## src/rtl/tdc_event_packer.sv

```systemverilog
// tdc_event_packer: turns filtered start/stop TDC hits into interval words
// (coarse*32 + bin_start - bin_stop) and queues them in a FWFT result FIFO.
//   clk, rst_n              : clock, synchronous active-low reset
//   start_valid, bin_start  : start hit pulse and its fine bin
//   stop_valid, bin_stop    : stop hit pulse and its fine bin
//   m_data, m_valid, m_ready: FIFO head with valid/ready handshake
//   fifo_count              : FIFO occupancy
//   drop_cnt                : saturating count of results lost to a full FIFO
//   timeout                 : one-cycle pulse when a start never saw a stop
module tdc_event_packer #(
  parameter int unsigned COARSE_W   = 8,
  parameter int unsigned FIFO_DEPTH = 8
) (
  input  logic                          clk,
  input  logic                          rst_n,
  input  logic                          start_valid,
  input  logic [4:0]                    bin_start,
  input  logic                          stop_valid,
  input  logic [4:0]                    bin_stop,
  output logic [COARSE_W+4:0]           m_data,
  output logic                          m_valid,
  input  logic                          m_ready,
  output logic [$clog2(FIFO_DEPTH):0]   fifo_count,
  output logic [7:0]                    drop_cnt,
  output logic                          timeout
);

  localparam int unsigned RES_W = COARSE_W + 5;
  localparam int unsigned PTR_W = $clog2(FIFO_DEPTH);
  localparam int unsigned CNT_W = $clog2(FIFO_DEPTH) + 1;
  localparam logic [COARSE_W-1:0] COARSE_MAX = '1;

  typedef enum logic [1:0] {S_IDLE, S_ARMED, S_CALC, S_PUSH} state_t;

  state_t              r_state, w_next_state;
  logic                w_arm, w_capture_stop, w_inc, w_timeout;
  logic [COARSE_W-1:0] r_coarse;
  logic [4:0]          r_bin_start, r_bin_stop;
  logic [RES_W-1:0]    r_result;
  logic                r_timeout;

  logic [RES_W-1:0]    r_mem [FIFO_DEPTH];
  logic [PTR_W-1:0]    r_wr_ptr, r_rd_ptr;
  logic [CNT_W-1:0]    r_count, w_count_next;
  logic                r_valid;
  logic [7:0]          r_drop;
  logic                w_full, w_pop, w_push, w_drop;

  // State register
  always_ff @(posedge clk) begin
    if (!rst_n) r_state <= S_IDLE;
    else        r_state <= w_next_state;
  end

  // Next-state and event control
  always_comb begin
    w_next_state   = r_state;
    w_arm          = 1'b0;
    w_capture_stop = 1'b0;
    w_inc          = 1'b0;
    w_timeout      = 1'b0;
    case (r_state)
      S_IDLE: begin
        // stop hits in IDLE have no start to pair with
        if (start_valid) begin
          w_arm        = 1'b1;
          w_next_state = S_ARMED;
        end
      end
      S_ARMED: begin
        if (stop_valid) begin
          w_capture_stop = 1'b1;
          w_next_state   = S_CALC;
        end else if (r_coarse == COARSE_MAX) begin
          w_timeout    = 1'b1;
          w_next_state = S_IDLE;
        end else begin
          w_inc = 1'b1;
        end
      end
      S_CALC:  w_next_state = S_PUSH;
      S_PUSH:  w_next_state = S_IDLE;
      default: w_next_state = S_IDLE;
    endcase
  end

  // Coarse counter, bin capture and interval computation
  always_ff @(posedge clk) begin
    if (!rst_n) begin
      r_coarse    <= '0;
      r_bin_start <= '0;
      r_bin_stop  <= '0;
      r_result    <= '0;
      r_timeout   <= 1'b0;
    end else begin
      r_timeout <= w_timeout;
      if (w_arm) begin
        r_bin_start <= bin_start;
        r_coarse    <= COARSE_W'(1);
      end
      if (w_inc)          r_coarse   <= r_coarse + COARSE_W'(1);
      if (w_capture_stop) r_bin_stop <= bin_stop;
      // coarse >= 1 keeps this positive; coarse max + 31 fits RES_W
      if (r_state == S_CALC)
        r_result <= {r_coarse, 5'b0} + RES_W'(r_bin_start) - RES_W'(r_bin_stop);
    end
  end

  assign w_full = (r_count == CNT_W'(FIFO_DEPTH));
  assign w_pop  = r_valid & m_ready;
  // a full FIFO still accepts when the head leaves in the same cycle
  assign w_push = (r_state == S_PUSH) & (~w_full | w_pop);
  assign w_drop = (r_state == S_PUSH) & ~w_push;

  // Occupancy update
  always_comb begin
    w_count_next = r_count;
    case ({w_push, w_pop})
      2'b10:   w_count_next = r_count + CNT_W'(1);
      2'b01:   w_count_next = r_count - CNT_W'(1);
      default: w_count_next = r_count;
    endcase
  end

  // Result FIFO storage, pointers and drop counter
  always_ff @(posedge clk) begin
    if (!rst_n) begin
      for (int i = 0; i < FIFO_DEPTH; i++) r_mem[i] <= '0;
      r_wr_ptr <= '0;
      r_rd_ptr <= '0;
      r_count  <= '0;
      r_valid  <= 1'b0;
      r_drop   <= '0;
    end else begin
      if (w_push) begin
        r_mem[r_wr_ptr] <= r_result;
        r_wr_ptr        <= r_wr_ptr + PTR_W'(1);
      end
      if (w_pop) r_rd_ptr <= r_rd_ptr + PTR_W'(1);
      r_count <= w_count_next;
      r_valid <= (w_count_next != '0);
      if (w_drop && (r_drop != 8'hFF)) r_drop <= r_drop + 8'd1;
    end
  end

  assign m_data     = r_mem[r_rd_ptr];
  assign m_valid    = r_valid;
  assign fifo_count = r_count;
  assign drop_cnt   = r_drop;
  assign timeout    = r_timeout;

endmodule
```

## config.mk

```make
export PLATFORM = asap7
export DESIGN_NAME = tdc_event_packer
export DESIGN_NICKNAME = d
export VERILOG_FILES = /design/src/rtl/tdc_event_packer.sv
export SDC_FILE = /design/constraint.sdc
export NUM_CORES = 1
export LEC_CHECK = 0
export ABC_AREA = 1
export BUFFER_PORTS_ARGS = -buffer_cell BUFx2_ASAP7_75t_R
export CORE_MARGIN = 1.2
export CORE_UTILIZATION = 45
export CORNER = BC
export CTS_BUF_LIST = BUFx16f_ASAP7_75t_R
export DETAILED_ROUTE_END_ITERATION = 6
export PLACE_DENSITY_LB_ADDON = 0.05
export SYNTH_ARGS = -nofsm -noshare
export SYNTH_HDL_FRONTEND = slang
export SYNTH_SLANG_ARGS = --single-unit
```

## constraint.sdc

```tcl
# times in ps, capacitances in fF
create_clock -name clk -period 460 [get_ports clk]
set_clock_uncertainty 10 [all_clocks]
set_input_delay 23 -clock clk [delete_from_list [all_inputs] [get_ports clk]]
set_output_delay 23 -clock clk [all_outputs]
set_load 1 [all_outputs]
```

# --- Word-level counts from Yosys, hierarchy flattened ---
# Memory sizes are Yosys's and may differ from the RTL's. A register that Yosys moved wholly into a read port is not among the register bits.
# Index checks and enable logic that the tools add are counted.
totals:
  mem_count: 1
  ff_bits: 53
  inputBits: 15
  latchBits: 0
  wordCells: 69
  output_inout_bits: 27
  romBits: 0
  mem_bits_rw: 104
memory_table:
  columns: ["name", "words", "word_bits", "read_ports", "rd_clocked_by_memory_dff", "write_ports", "line_no", "text"]
  rows:
  - ["r_mem", 8, 13, 1, 1, 8, "42", "logic [RES_W-1:0] r_mem [FIFO_DEPTH];"]
classes:
  n_mul: 0
  n_reduce_logical: 7
  bitwise: 8
  eq_ne: 10
  magnitude_cmp: 0
  n_mux: 24
  addsub: 8
  div: 0
  shift: 0
op_table:
  columns: ["op", "count"]
  rows:
  - ["$add A8 B1 Y8 const B", 2]
  - ["$mux W8", 2]
  - ["$add A13 B5 Y13", 1]
  - ["$mux W1", 13]
  - ["$mux W13", 1]
  - ["$reduce_or A13 Y1", 1]
  - ["$sub A13 B5 Y13", 1]
  - ["$mux W3", 3]
  - ["$eq A8 B8 Y1 const B", 1]
  - ["$ne A8 B8 Y1 const B", 1]
  - ["$pmux W2 S4", 1]
  - ["$pmux W4 S2", 1]
  - ["$add A3 B1 Y3 const B", 2]
  - ["$eq A2 B2 Y1 const B", 3]
  - ["$mux W2", 3]
  - ["$add A4 B1 Y4 const B", 1]
  - ["$eq A2 B1 Y1 const B", 2]
  - ["$eq A4 B4 Y1 const B", 1]
  - ["$not A1 Y1", 4]
  - ["$reduce_bool A4 Y1", 1]
  - ["$sub A4 B1 Y4 const B", 1]
  - ["$and A1 B1 Y1", 3]
  - ["$ne A3 B3 Y1 const B", 1]
  - ["$reduce_or A3 Y1", 1]
  - ["6 further kinds", 6]

# --- Longest topological paths before layout ---
# Gate-level depths: netlist of run 1.
logic_depth:
  word_depth: 9
  ltp_mapped: 10

# --- Worst setup path before layout of run 1 ---
# No wires, ideal clock.
synth_timing:
  path_kind: "register to register"
  startpoint: "register r_bin_start[0]"
  endpoint: "register r_result[5]"
  arrival_time_ps: 193.6
  path_buffers: 0
  path_slack_ps: 241.2
  path_stages_with_launch: 8
  setup_ps: 15.2
  cell_sequence: "DFFHQNx1 -> NAND2x1 -> INVx1 -> FAx1 -> AOI221x1 -> FAx1 -> XOR2x2 -> OA211x2"
synth_via:
  elab_chain_cells: 2
synth_rtl:
  columns: ["element", "line_no", "text"]
  rows:
  - ["start: declaration", "38", "logic [4:0] r_bin_start, r_bin_stop;"]
  - ["start signal: assignment", "98", "r_bin_start <= bin_start;"]
  - ["$add A13 B5 Y13", "105", "r_result <= {r_coarse, 5'b0} + RES_W'(r_bin_start) - RES_W'(r_bin_stop);"]
  - ["$sub A13 B5 Y13", "105", null]
  - ["end signal: assignment", "105", null]
  - ["end: declaration", "39", "logic [RES_W-1:0] r_result;"]
# Every way passes these cells.
# A chain may end at the register's enable or synchronous reset.

==> reports/qor.yml, run 1 <==
dp_hpwl_um: 1410
io_buffers: 41
worst-slew-pin-transition_ps: 273
setup_tns_ps: 0
ys_warn_count: 1
ios: 42
drv_slew: 0
place_area_um2: 110
crit_top_cell: "AO21x1"
netlist_area_um2: 109
rsz0062_at_grt: "no"
cts_buffers: 17
p_per_area_nw_per_um2: 11800
clockRootBuffer: "BUFx16f"
drcViolationCount: 0
worstSetupPathType: "reg2out"
vias: 6849
start_util: 0.465
clk_pin_slew_ps: 10
fmax_mhz: 3040
cts_tree: "built"
antenna_left: 0
drive_gt1_frac: 0.202
area_delta_synth_final_pct: 8.76
slowest_stage: "INVx1"
synth_cell_type_count: 35
grt_pass1_wl_um: 3360
drt_wl_total_um: 2110
ys_seq_area_frac: 0.429
grt_pass1_vias: 6531
synthesis.nets: 784
syn_avg_cell_area_um2: 0.142
die_area_um2: 322
final_cell_mix: "DFFHQNx1, AO21x1, OAI22x1"
grt_usage: 0.0810
crit_path_max_fanout: 52
hold_class: "in2reg"
setup_violations: 0
power_mw: 1.39
viasPerCell: 7.53
design_area_um2: 118
rows: 56
antenna_cells: 0
die_x_um: 17.9
crit_required_ps: 427
grt_overflow: 0
layout_commonest_cell: "DFFHQNx1"
period_minus_slack_ps: 329
cts_resized: 0
fin_crit_sh: 0.716
hold_viol_final: 0
fin_nets: 803
ctsLongestPathBuffers: 2
maxCapViolCount: 0
outcome: "finished clean"
wl_per_cell_um: 2.32
drtIter0Drc: 152
syn_inst: 766
endpoint_kind: "output port"
clk_latency_ps: 48
place_congestion: 0.539
slowest_delay_ps: 99
coreArea_um2: 234
critPathArrivalTime_ps: 296
max_slew_margin: 0.148
leakagePower_nw: 70.1
die_h_um: 17.9
synth.ff_latch_count: 160
cts.sinks: 160
cp-start-kind: "register"
grt_max_degree: 53
cts_htree_levels: 4
crit_chain: "INVx1 -> AO21x1 -> AO21x1 -> AO21x1 -> NAND2x1 -> BUFx2"
detailedRoute.firstPassIterationCount: 4
ir_drop_v: 0.00524
through the flow:
| step | setup WS, ps | util | cells | hold slack, ps |
|---|---|---|---|---|
| after floorplan | 241 | - | 766 | 18.6 |
| after global placement | 184 | 0.471 | 862 | 23.4 |
| after detailed placement | 181 | 0.471 | 862 | 23.7 |
| after CTS | 131 | 0.506 | 910 | 1.78 |
| after global routing | 115 | 0.506 | 910 | 0.937 |
| final | 131 | 0.506 | 910 | 2.58 |
final timing paths:
path                                  start                          to  slack, ps  depth (start not counted)
setup / recovery                   register                   m_data[8]        131                          6
hold / removal                  bin_stop[2]  r_bin_stop[2]$_SDFFE_PN0P_          3                          3
setup reg to reg   fifo_count[0]$_SDFF_PN0_   r_mem[2][0]$_SDFFCE_PN0P_        184                          7
hold reg to reg   r_mem[3][7]$_SDFFCE_PN0P_   r_mem[3][7]$_SDFFCE_PN0P_         24                          1
where the power goes:
group | switching (mW) | internal [mW]
logic | 0.109 | 0.0826
clock network | 0.245 | 0.390
registers | 0.0219 | 0.545
total | 0.376 | 1.02
flip-flops by register name, indices dropped and copies added, names as in the netlist, named ones only:
register	flops
r_result	13
timeout	1
r_bin_stop	5
fifo_count	4
r_bin_start	5
m_valid	1
drop_cnt	8
r_mem	104
r_rd_ptr	3
r_state	2
r_coarse	8
r_wr_ptr	3
final cells by class:
class | instances | area, um^2
clock inverter | 13 | 1.02
fill | 1166 | 115
multi-input combinational | 490 | 54.1
tap | 112 | 3.27
inverter | 56 | 2.58
clock buffer | 19 | 6.09
timing repair buffer | 60 | 4.42
sequential | 160 | 46.7
kinds of logic (layout without fill, tap and decap cells):
logic type / after synthesis / in the layout / share of synthesized area
flops: 160 / 160 / 0.429
xor+xnor: 16 / 16 / 0.0236
compound gates: 325 / 325 / 0.337
simple gates: 146 / 146 / 0.132
buf+inv: 116 / 148 / 0.0723
fa+ha+maj: 3 / 3 / 0.00564
layer usage:
metal  wire length, um  GRT usage  vias up
M5                  26     0.0163        0
M7                   0          0        -
M2                 919      0.189     3841
M4                 110     0.0219       35
M6                   0          0        0
M1                   -          -     2706
M3                1060      0.166      267
worst max-delay path, delay by kind of cell, from the launching register on:
family                 cells  cell delay [ps]
flip-flops                 1               39
AND/OR/NAND/NOR            1               10
buffers and inverters      2              114
AO/OA/AOI/OAI              3               77
what timing repair did:
action	CTS	global route
endpoints found under the hold margin	8	0
setup buffers	0	0
hold buffers	16	0
synth_stat cells, drive strengths merged:
cell / instances / share of area
DFFHQN: 160 / 0.43
AO21: 152 / 0.12
OAI22: 104 / 0.14
NAND2: 67 / 0.058
BUF: 60 / 0.049
INV: 56 / 0.024
NOR2: 36 / 0.031
AOI21: 33 / 0.035
XOR2: 15 / 0.022
AND3: 13 / 0.012
AND2: 12 / 0.0097
OA21: 12 / 0.011
OA211: 11 / 0.012
OAI21: 10 / 0.011
NAND3: 9 / 0.013
OR4: 4 / 0.0038
FA: 3 / 0.0056
AND4: 1 / 0.00094
AO211: 1 / 0.0021
AOI211: 1 / 0.0016
AOI221: 1 / 0.0019
NOR3: 1 / 0.0015
OR2: 1 / 0.00081
OR3: 1 / 0.00081
OR5: 1 / 0.0011
XNOR2: 1 / 0.0015
(Power assumes the default switching activity.)
==> run 2: changes to the inputs <==
==> constraint.sdc (replaced) <==
# times in ps, capacitances in fF
create_clock -name clk -period 314 [get_ports clk]
set_clock_uncertainty 10 [all_clocks]
set_input_delay 15.7 -clock clk [delete_from_list [all_inputs] [get_ports clk]]
set_output_delay 15.7 -clock clk [all_outputs]
set_load 1 [all_outputs]
==> run 2 against run 1 <==
Net effect: register-to-register slack got worse by 130 ps; via count fell by 0.88%; worst hold slack improved by 0.95 ps; largest power group unchanged.
==> reports/qor.yml, run 2 (synthesis results as in run 1) <==
drtIter0Drc: 138  # -9.2%
grt_pass1_vias: 6529  # -0.031%
ir_drop_v: 0.00734  # +40%
period_minus_slack_ps: 268
clockRootBuffer: "BUFx16f"
antenna_cells: 0  # unchanged
ctsLongestPathBuffers: 2  # unchanged
worstSetupPathType: "reg2out"
cts_htree_levels: 4  # unchanged
power.internal_mw: 1.52  # +49%
max_slew_margin: 0.541  # +0.393
route.m3.wl_um: 1110  # +5.1%
clk_pin_slew_ps: 9  # about the same
grt_usage: 0.0813  # +0.000347
fmax_mhz: 3730
combPwrFrac: 0.138  # about the same
detailedRoute.firstPassIterationCount: 4  # unchanged
io_buffers: 41  # unchanged
wl_per_cell_um: 2.31  # -0.43%
final_cell_mix: "DFFHQNx1, AO21x1, OAI22x1"
min_from: "bin_start[1]"
largest_reg_flops: 104  # unchanged
wl_m4_um: 102  # -7.3%
die_x_um: 17.9  # unchanged
endpoint_kind: "output port"
outcome: "finished clean"
vias: 6789  # -0.88%
top_regs: "r_mem: 104 flops, r_result: 13 flops"
rows: 56  # unchanged
cts.sinks: 160  # unchanged
ff_latch_area_um2: 46.7  # unchanged
nFillCells: 1200  # +2.9%
final_core_util: 0.511  # +0.00462
cp-start-kind: "register"
coreArea_um2: 234  # unchanged
setup_violations: 0  # unchanged
worst-slew-pin-transition_ps: 147  # -126 ps
final_cells: 923  # +1.4%
p_sw_uw: 532  # +42%
setup_tns_ps: 0  # unchanged
r2r_cells: 6  # -1
grt_overflow: 0  # unchanged
leakagePower_nw: 71.0  # +1.3%
crit_end: "m_data[5]"
die_h_um: 17.9  # unchanged
drv_slew: 0  # unchanged
die_area_um2: 322  # unchanged
r2r-start: "r_state[0]$_SDFFE_PN0P_"
clk_latency_ps: 48  # about the same
p_per_area_nw_per_um2: 17200  # +46%
maxCapViolCount: 0  # unchanged
place_congestion: 0.518  # -3.8%
grt_pass1_wl_um: 3360  # -0.12%
start_util: 0.465  # unchanged
power_frac_seq: 0.407  # about the same
fin_crit_sh: 0.854
power_frac_clock: 0.455  # about the same
post-cts-setup-buffers: 0  # unchanged
viasPerCell: 7.36  # -2.3%
crit_path_max_fanout: 26  # -50%
cts_buffers: 17  # unchanged
layout_commonest_cell: "DFFHQNx1"
multiInputGateArea_um2: 54.1  # unchanged
netSwitchingFraction: 0.260  # -0.00988
placed_cells: 866  # +0.46%
drive_gt1_frac: 0.215  # +0.0128
hold_viol_final: 0  # unchanged
crit_required_ps: 288  # -139 ps
drcViolationCount: 0  # unchanged
rsz0062_at_grt: "no"
reg2reg_slack_ps: 54  # -131 ps
hold_class: "in2reg"
m2Wirelength_um: 893  # -2.8%
reg2reg_to: "r_mem[3][8]$_SDFFCE_PN0P_"
dp_hpwl_um: 1480  # +5.1%
fin_nets: 817  # +1.7%
antenna_left: 0  # unchanged
cts_tree: "built"
area_delta_synth_final_pct: 9.76
grt_max_degree: 53  # unchanged
drt_wl_total_um: 2130  # +0.99%
ios: 42  # unchanged
critPathArrivalTime_ps: 242  # -54 ps
regMostFlops: "r_mem"
-- run 2: cell count changes in the layout (fill, tap and decap cells not counted), sizes merged --
cell / previous run / this run
BUF: 79 / 94
INV: 69 / 67
-- run 2: power groups by stage --
stage	clock network (mW)	logic, mW	registers (mW)
floorplan	0	0.263	0.833
global placement	0	0.275	0.854
detailed placement	0	0.277	0.854
CTS	0.940	0.285	0.834
global route	0.966	0.297	0.833
finish	0.932	0.282	0.833
-- run 2: through the flow --
stage | hold WS, ps | total power, mW | setup WS (ps) | cell area (um^2)
floorplan | 11.3 | 1.10 | 95.2 | 109
global placement | 22.9 | 1.13 | 59.9 | 110
detailed placement | 22.9 | 1.13 | 57.2 | 110
CTS | 1.57 | 2.06 | 50.8 | 119
global route | 0.900 | 2.10 | 34.6 | 119
finish | 3.52 | 2.05 | 45.8 | 119
-- run 2: what timing repair did --
action | 4_1_cts | 5_1_grt
gates resized for setup | 0 | 0
endpoints found under the hold margin | 22 | 0
hold buffers | 26 | 0
-- run 2: layer usage --
layer,share of wire,up-vias,GRT usage
M7,0,-,0
M2,0.42,3803,0.183
M5,0.013,2,0.0164
M6,0,0,0
M4,0.048,35,0.0239
M3,0.52,216,0.170
M1,-,2733,-
-- run 2: final cells by class --
| cell class | instances | area share |
|---|---|---|
| repair buffers | 74 | 0.0461 |
| multi-input cells | 490 | 0.454 |
| clock buffers | 20 | 0.0538 |
| flip-flops and latches | 160 | 0.391 |
| well taps | 112 | 0.0274 |
| inverters | 56 | 0.0216 |
| clock inverters | 11 | 0.00587 |
-- run 2: critical path, cell delays in order, from the launching register on --
cell	delay, ps
DFFHQNx1	39
INVx1	54
AO21x1	31
AO21x1	17
AO21x1	19
NAND2x1	10
BUFx2	14
-- run 2: worst min-delay path by stage --
stage | end | slack (ps) | depth (start not counted)
after floorplan | r_bin_start[2]$_SDFFE_PN0P_ | 11 | 1
after global placement | r_bin_start[2]$_SDFFE_PN0P_ | 23 | 2
after detailed placement | r_bin_start[2]$_SDFFE_PN0P_ | 23 | 2
after CTS | r_bin_start[0]$_SDFFE_PN0P_ | 2 | 4
after global routing | r_bin_start[1]$_SDFFE_PN0P_ | 0.9 | 4
final | r_bin_start[1]$_SDFFE_PN0P_ | 4 | 4
==> run 3: changes to the inputs <==
--- a/config.mk
+++ b/config.mk
@@ -7,12 +7,13 @@
 export LEC_CHECK = 0
 export ABC_AREA = 1
 export BUFFER_PORTS_ARGS = -buffer_cell BUFx2_ASAP7_75t_R
-export CORE_MARGIN = 1.2
+export CORE_MARGIN = 1
 export CORE_UTILIZATION = 45
 export CORNER = BC
 export CTS_BUF_LIST = BUFx16f_ASAP7_75t_R
 export DETAILED_ROUTE_END_ITERATION = 6
-export PLACE_DENSITY_LB_ADDON = 0.05
+export PLACE_DENSITY_LB_ADDON = 0.25
+export SLEW_MARGIN = 5
 export SYNTH_ARGS = -nofsm -noshare
 export SYNTH_HDL_FRONTEND = slang
 export SYNTH_SLANG_ARGS = --single-unit
==> run 3 against run 2 <==
Net effect: die area fell by 4.4%; cell count is 0.33% higher; combinational power barely moved; routed wire length down 4.0%; sequential share of layout area is essentially flat; via count grew 1.4%; first-iteration DRC count shrank 8.7%; fmax up 2.3%; largest cell class unchanged.
==> reports/qor.yml, run 3 (synthesis results as in run 1) <==
crit_path_max_fanout: 52  # +100%
critical_path_buf_inv_count: 3  # +1
clockRootBuffer: "BUFx16f"
rsz0062_at_grt: "no"
setup_tns_ps: 0  # unchanged
final_core_util: 0.500  # -0.0103
largest_reg_flops: 104  # unchanged
p_per_area_nw_per_um2: 17200  # -0.11%
grt_usage: 0.0827  # +0.00140
min_from: "bin_start[1]"
die_x_um: 17.5  # -2.2%
max_slew_margin: 0.564  # +0.0225
power.internal_mw: 1.52  # about the same
ios: 42  # unchanged
io_buffers: 41  # unchanged
clk_pin_slew_ps: 9  # about the same
outcome: "finished clean"
crit_chain: "INVx1 -> BUFx3 -> AO21x1 -> AO21x1 -> AO21x1 -> NAND2x1 -> BUFx2"
worstSetupPathType: "reg2out"
drv_slew: 0  # unchanged
cts_buffers: 17  # unchanged
drt_wl_total_um: 2050  # -4.0%
power_mw: 2.05  # about the same
grt_pass1_wl_um: 3270  # -2.4%
p_sw_uw: 531  # -0.15%
reg2reg_to: "r_mem[2][4]$_SDFFCE_PN0P_"
placed_cells: 868  # +0.23%
regMostFlops: "r_mem"
coreArea_um2: 239  # +2.1%
cp-start-kind: "register"
final_cells: 926  # +0.33%
fin_crit_sh: 0.835  # -0.0194
hold_viol_final: 0  # unchanged
cts.sinks: 160  # unchanged
reg2reg_slack_ps: 56  # +2 ps
start_util: 0.456  # -0.00976
holdWs_ps: 4.45  # +0.924 ps
fin_nets: 817  # unchanged
grt_pass1_vias: 6643  # +1.7%
path_delay_family: "compound AO/OA/AOI/OAI gates"
cts_htree_levels: 4  # unchanged
design_area_um2: 119  # about the same
die_area_um2: 308  # -4.4%
nFillCells: 1108  # -7.7%
setup_violations: 0  # unchanged
place_congestion: 0.572  # +10%
crit_top_cell: "AO21x1"
clk_latency_ps: 47  # about the same
critPathArrivalTime_ps: 236  # -6 ps
grt_overflow: 0  # unchanged
post-cts-setup-buffers: 0  # unchanged
drive_gt1_frac: 0.213  # -0.00150
slowest_stage: "DFFHQNx1"
combPwrFrac: 0.138  # about the same
top_regs: "r_mem: 104 flops, r_result: 13 flops"
hold_end: "r_bin_start[1]$_SDFFE_PN0P_"
endpoint_kind: "output port"
grt_max_degree: 53  # unchanged
cts_tree: "built"
hold_class: "in2reg"
wl_per_cell_um: 2.21  # -4.3%
vias: 6885  # +1.4%
drcViolationCount: 0  # unchanged
min_path_cells: 4  # unchanged
drtIter0Drc: 126  # -8.7%
fmax_mhz: 3820  # +2.3%
r2r_cells: 7  # +1
r2r-start: "r_state[0]$_SDFFE_PN0P_"
worst-slew-pin-transition_ps: 140  # -7.20 ps
place_ws_ps: 55.1  # -2.10 ps
maxCapViolCount: 0  # unchanged
timing.final.ws_setup_ps: 51.9  # +6.09 ps
layout_commonest_cell: "DFFHQNx1"
leakagePower_nw: 71.0  # about the same
slowest_delay_ps: 39  # -15 ps
final_cell_mix: "DFFHQNx1, AO21x1, OAI22x1"
period_minus_slack_ps: 262  # -6.09 ps
netSwitchingFraction: 0.259  # -0.000293
die_h_um: 17.5  # -2.2%
detailedRoute.firstPassIterationCount: 4  # unchanged
rows: 57  # +1.8%
place_area_um2: 110  # about the same
antenna_cells: 0  # unchanged
area_delta_synth_final_pct: 9.84  # about the same
power_frac_seq: 0.407  # about the same
crit_required_ps: 288  # about the same
ctsLongestPathBuffers: 2  # unchanged
antenna_left: 0  # unchanged
dp_hpwl_um: 1460  # -1.8%
ir_drop_v: 0.00787  # +7.2%
viasPerCell: 7.44  # +1.1%
power_frac_clock: 0.455  # about the same
[run 3: cell types whose count changed in the layout (fill, tap and decap cells not counted)]
cell / change
INVx1: +2
INVx2: -1
[run 3: power by group through the flow]
stage	logic [mW]	clock network (mW)	registers (mW)
global placement	0.272	0	0.853
global route	0.297	0.962	0.833
detailed placement	0.275	0	0.854
finish	0.282	0.931	0.833
floorplan	0.263	0	0.833
CTS	0.284	0.936	0.834
[run 3: layer usage]
metal  part of all wire  routed length [um]  up-vias  track usage
M1                    -                   -     2734            -
M2                 0.41                 843     3826        0.192
M3                 0.51                1040      290        0.172
M4                0.064                 130       35       0.0199
M5                0.015                  30        0       0.0170
M6                    0                   0        0            0
M7                    0                   0        -            0
[run 3: worst max-delay path by stage]
stage	startpoint	endpoint	slack, ps	cells past startpoint
6_report	register	m_data[7]	52	7
5_1_grt	register	m_data[11]	45	6
4_1_cts	register	m_data[11]	53	6
3_5_place_dp	fifo_count[0]$_SDFF_PN0_	r_mem[2][10]$_SDFFCE_PN0P_	55	7
3_3_place_gp	fifo_count[0]$_SDFF_PN0_	r_mem[2][10]$_SDFFCE_PN0P_	62	7
2_1_floorplan	r_bin_start[0]$_SDFFE_PN0P_	r_result[5]$_SDFFE_PN0P_	95	7
[run 3: what timing repair did]
action	CTS	global route
hold buffers	26	0
hold endpoints to repair	22	0
resized for setup	0	0
[run 3: worst min-delay path, cell delays in order]
cell	delay, ps
BUFx2	10
BUFx2	12
BUFx2	12
OA211x2	21
[run 3: layout make-up]
class / instances / area [um^2] / area share
clock buffers: 20 / 6.42 / 0.0538
clock inverters: 12 / 0.729 / 0.00611
inverters: 56 / 2.58 / 0.0216
multi-input cells: 490 / 54.1 / 0.454
flip-flops and latches: 160 / 46.7 / 0.391
well taps: 114 / 3.32 / 0.0279
repair buffers: 74 / 5.50 / 0.0461
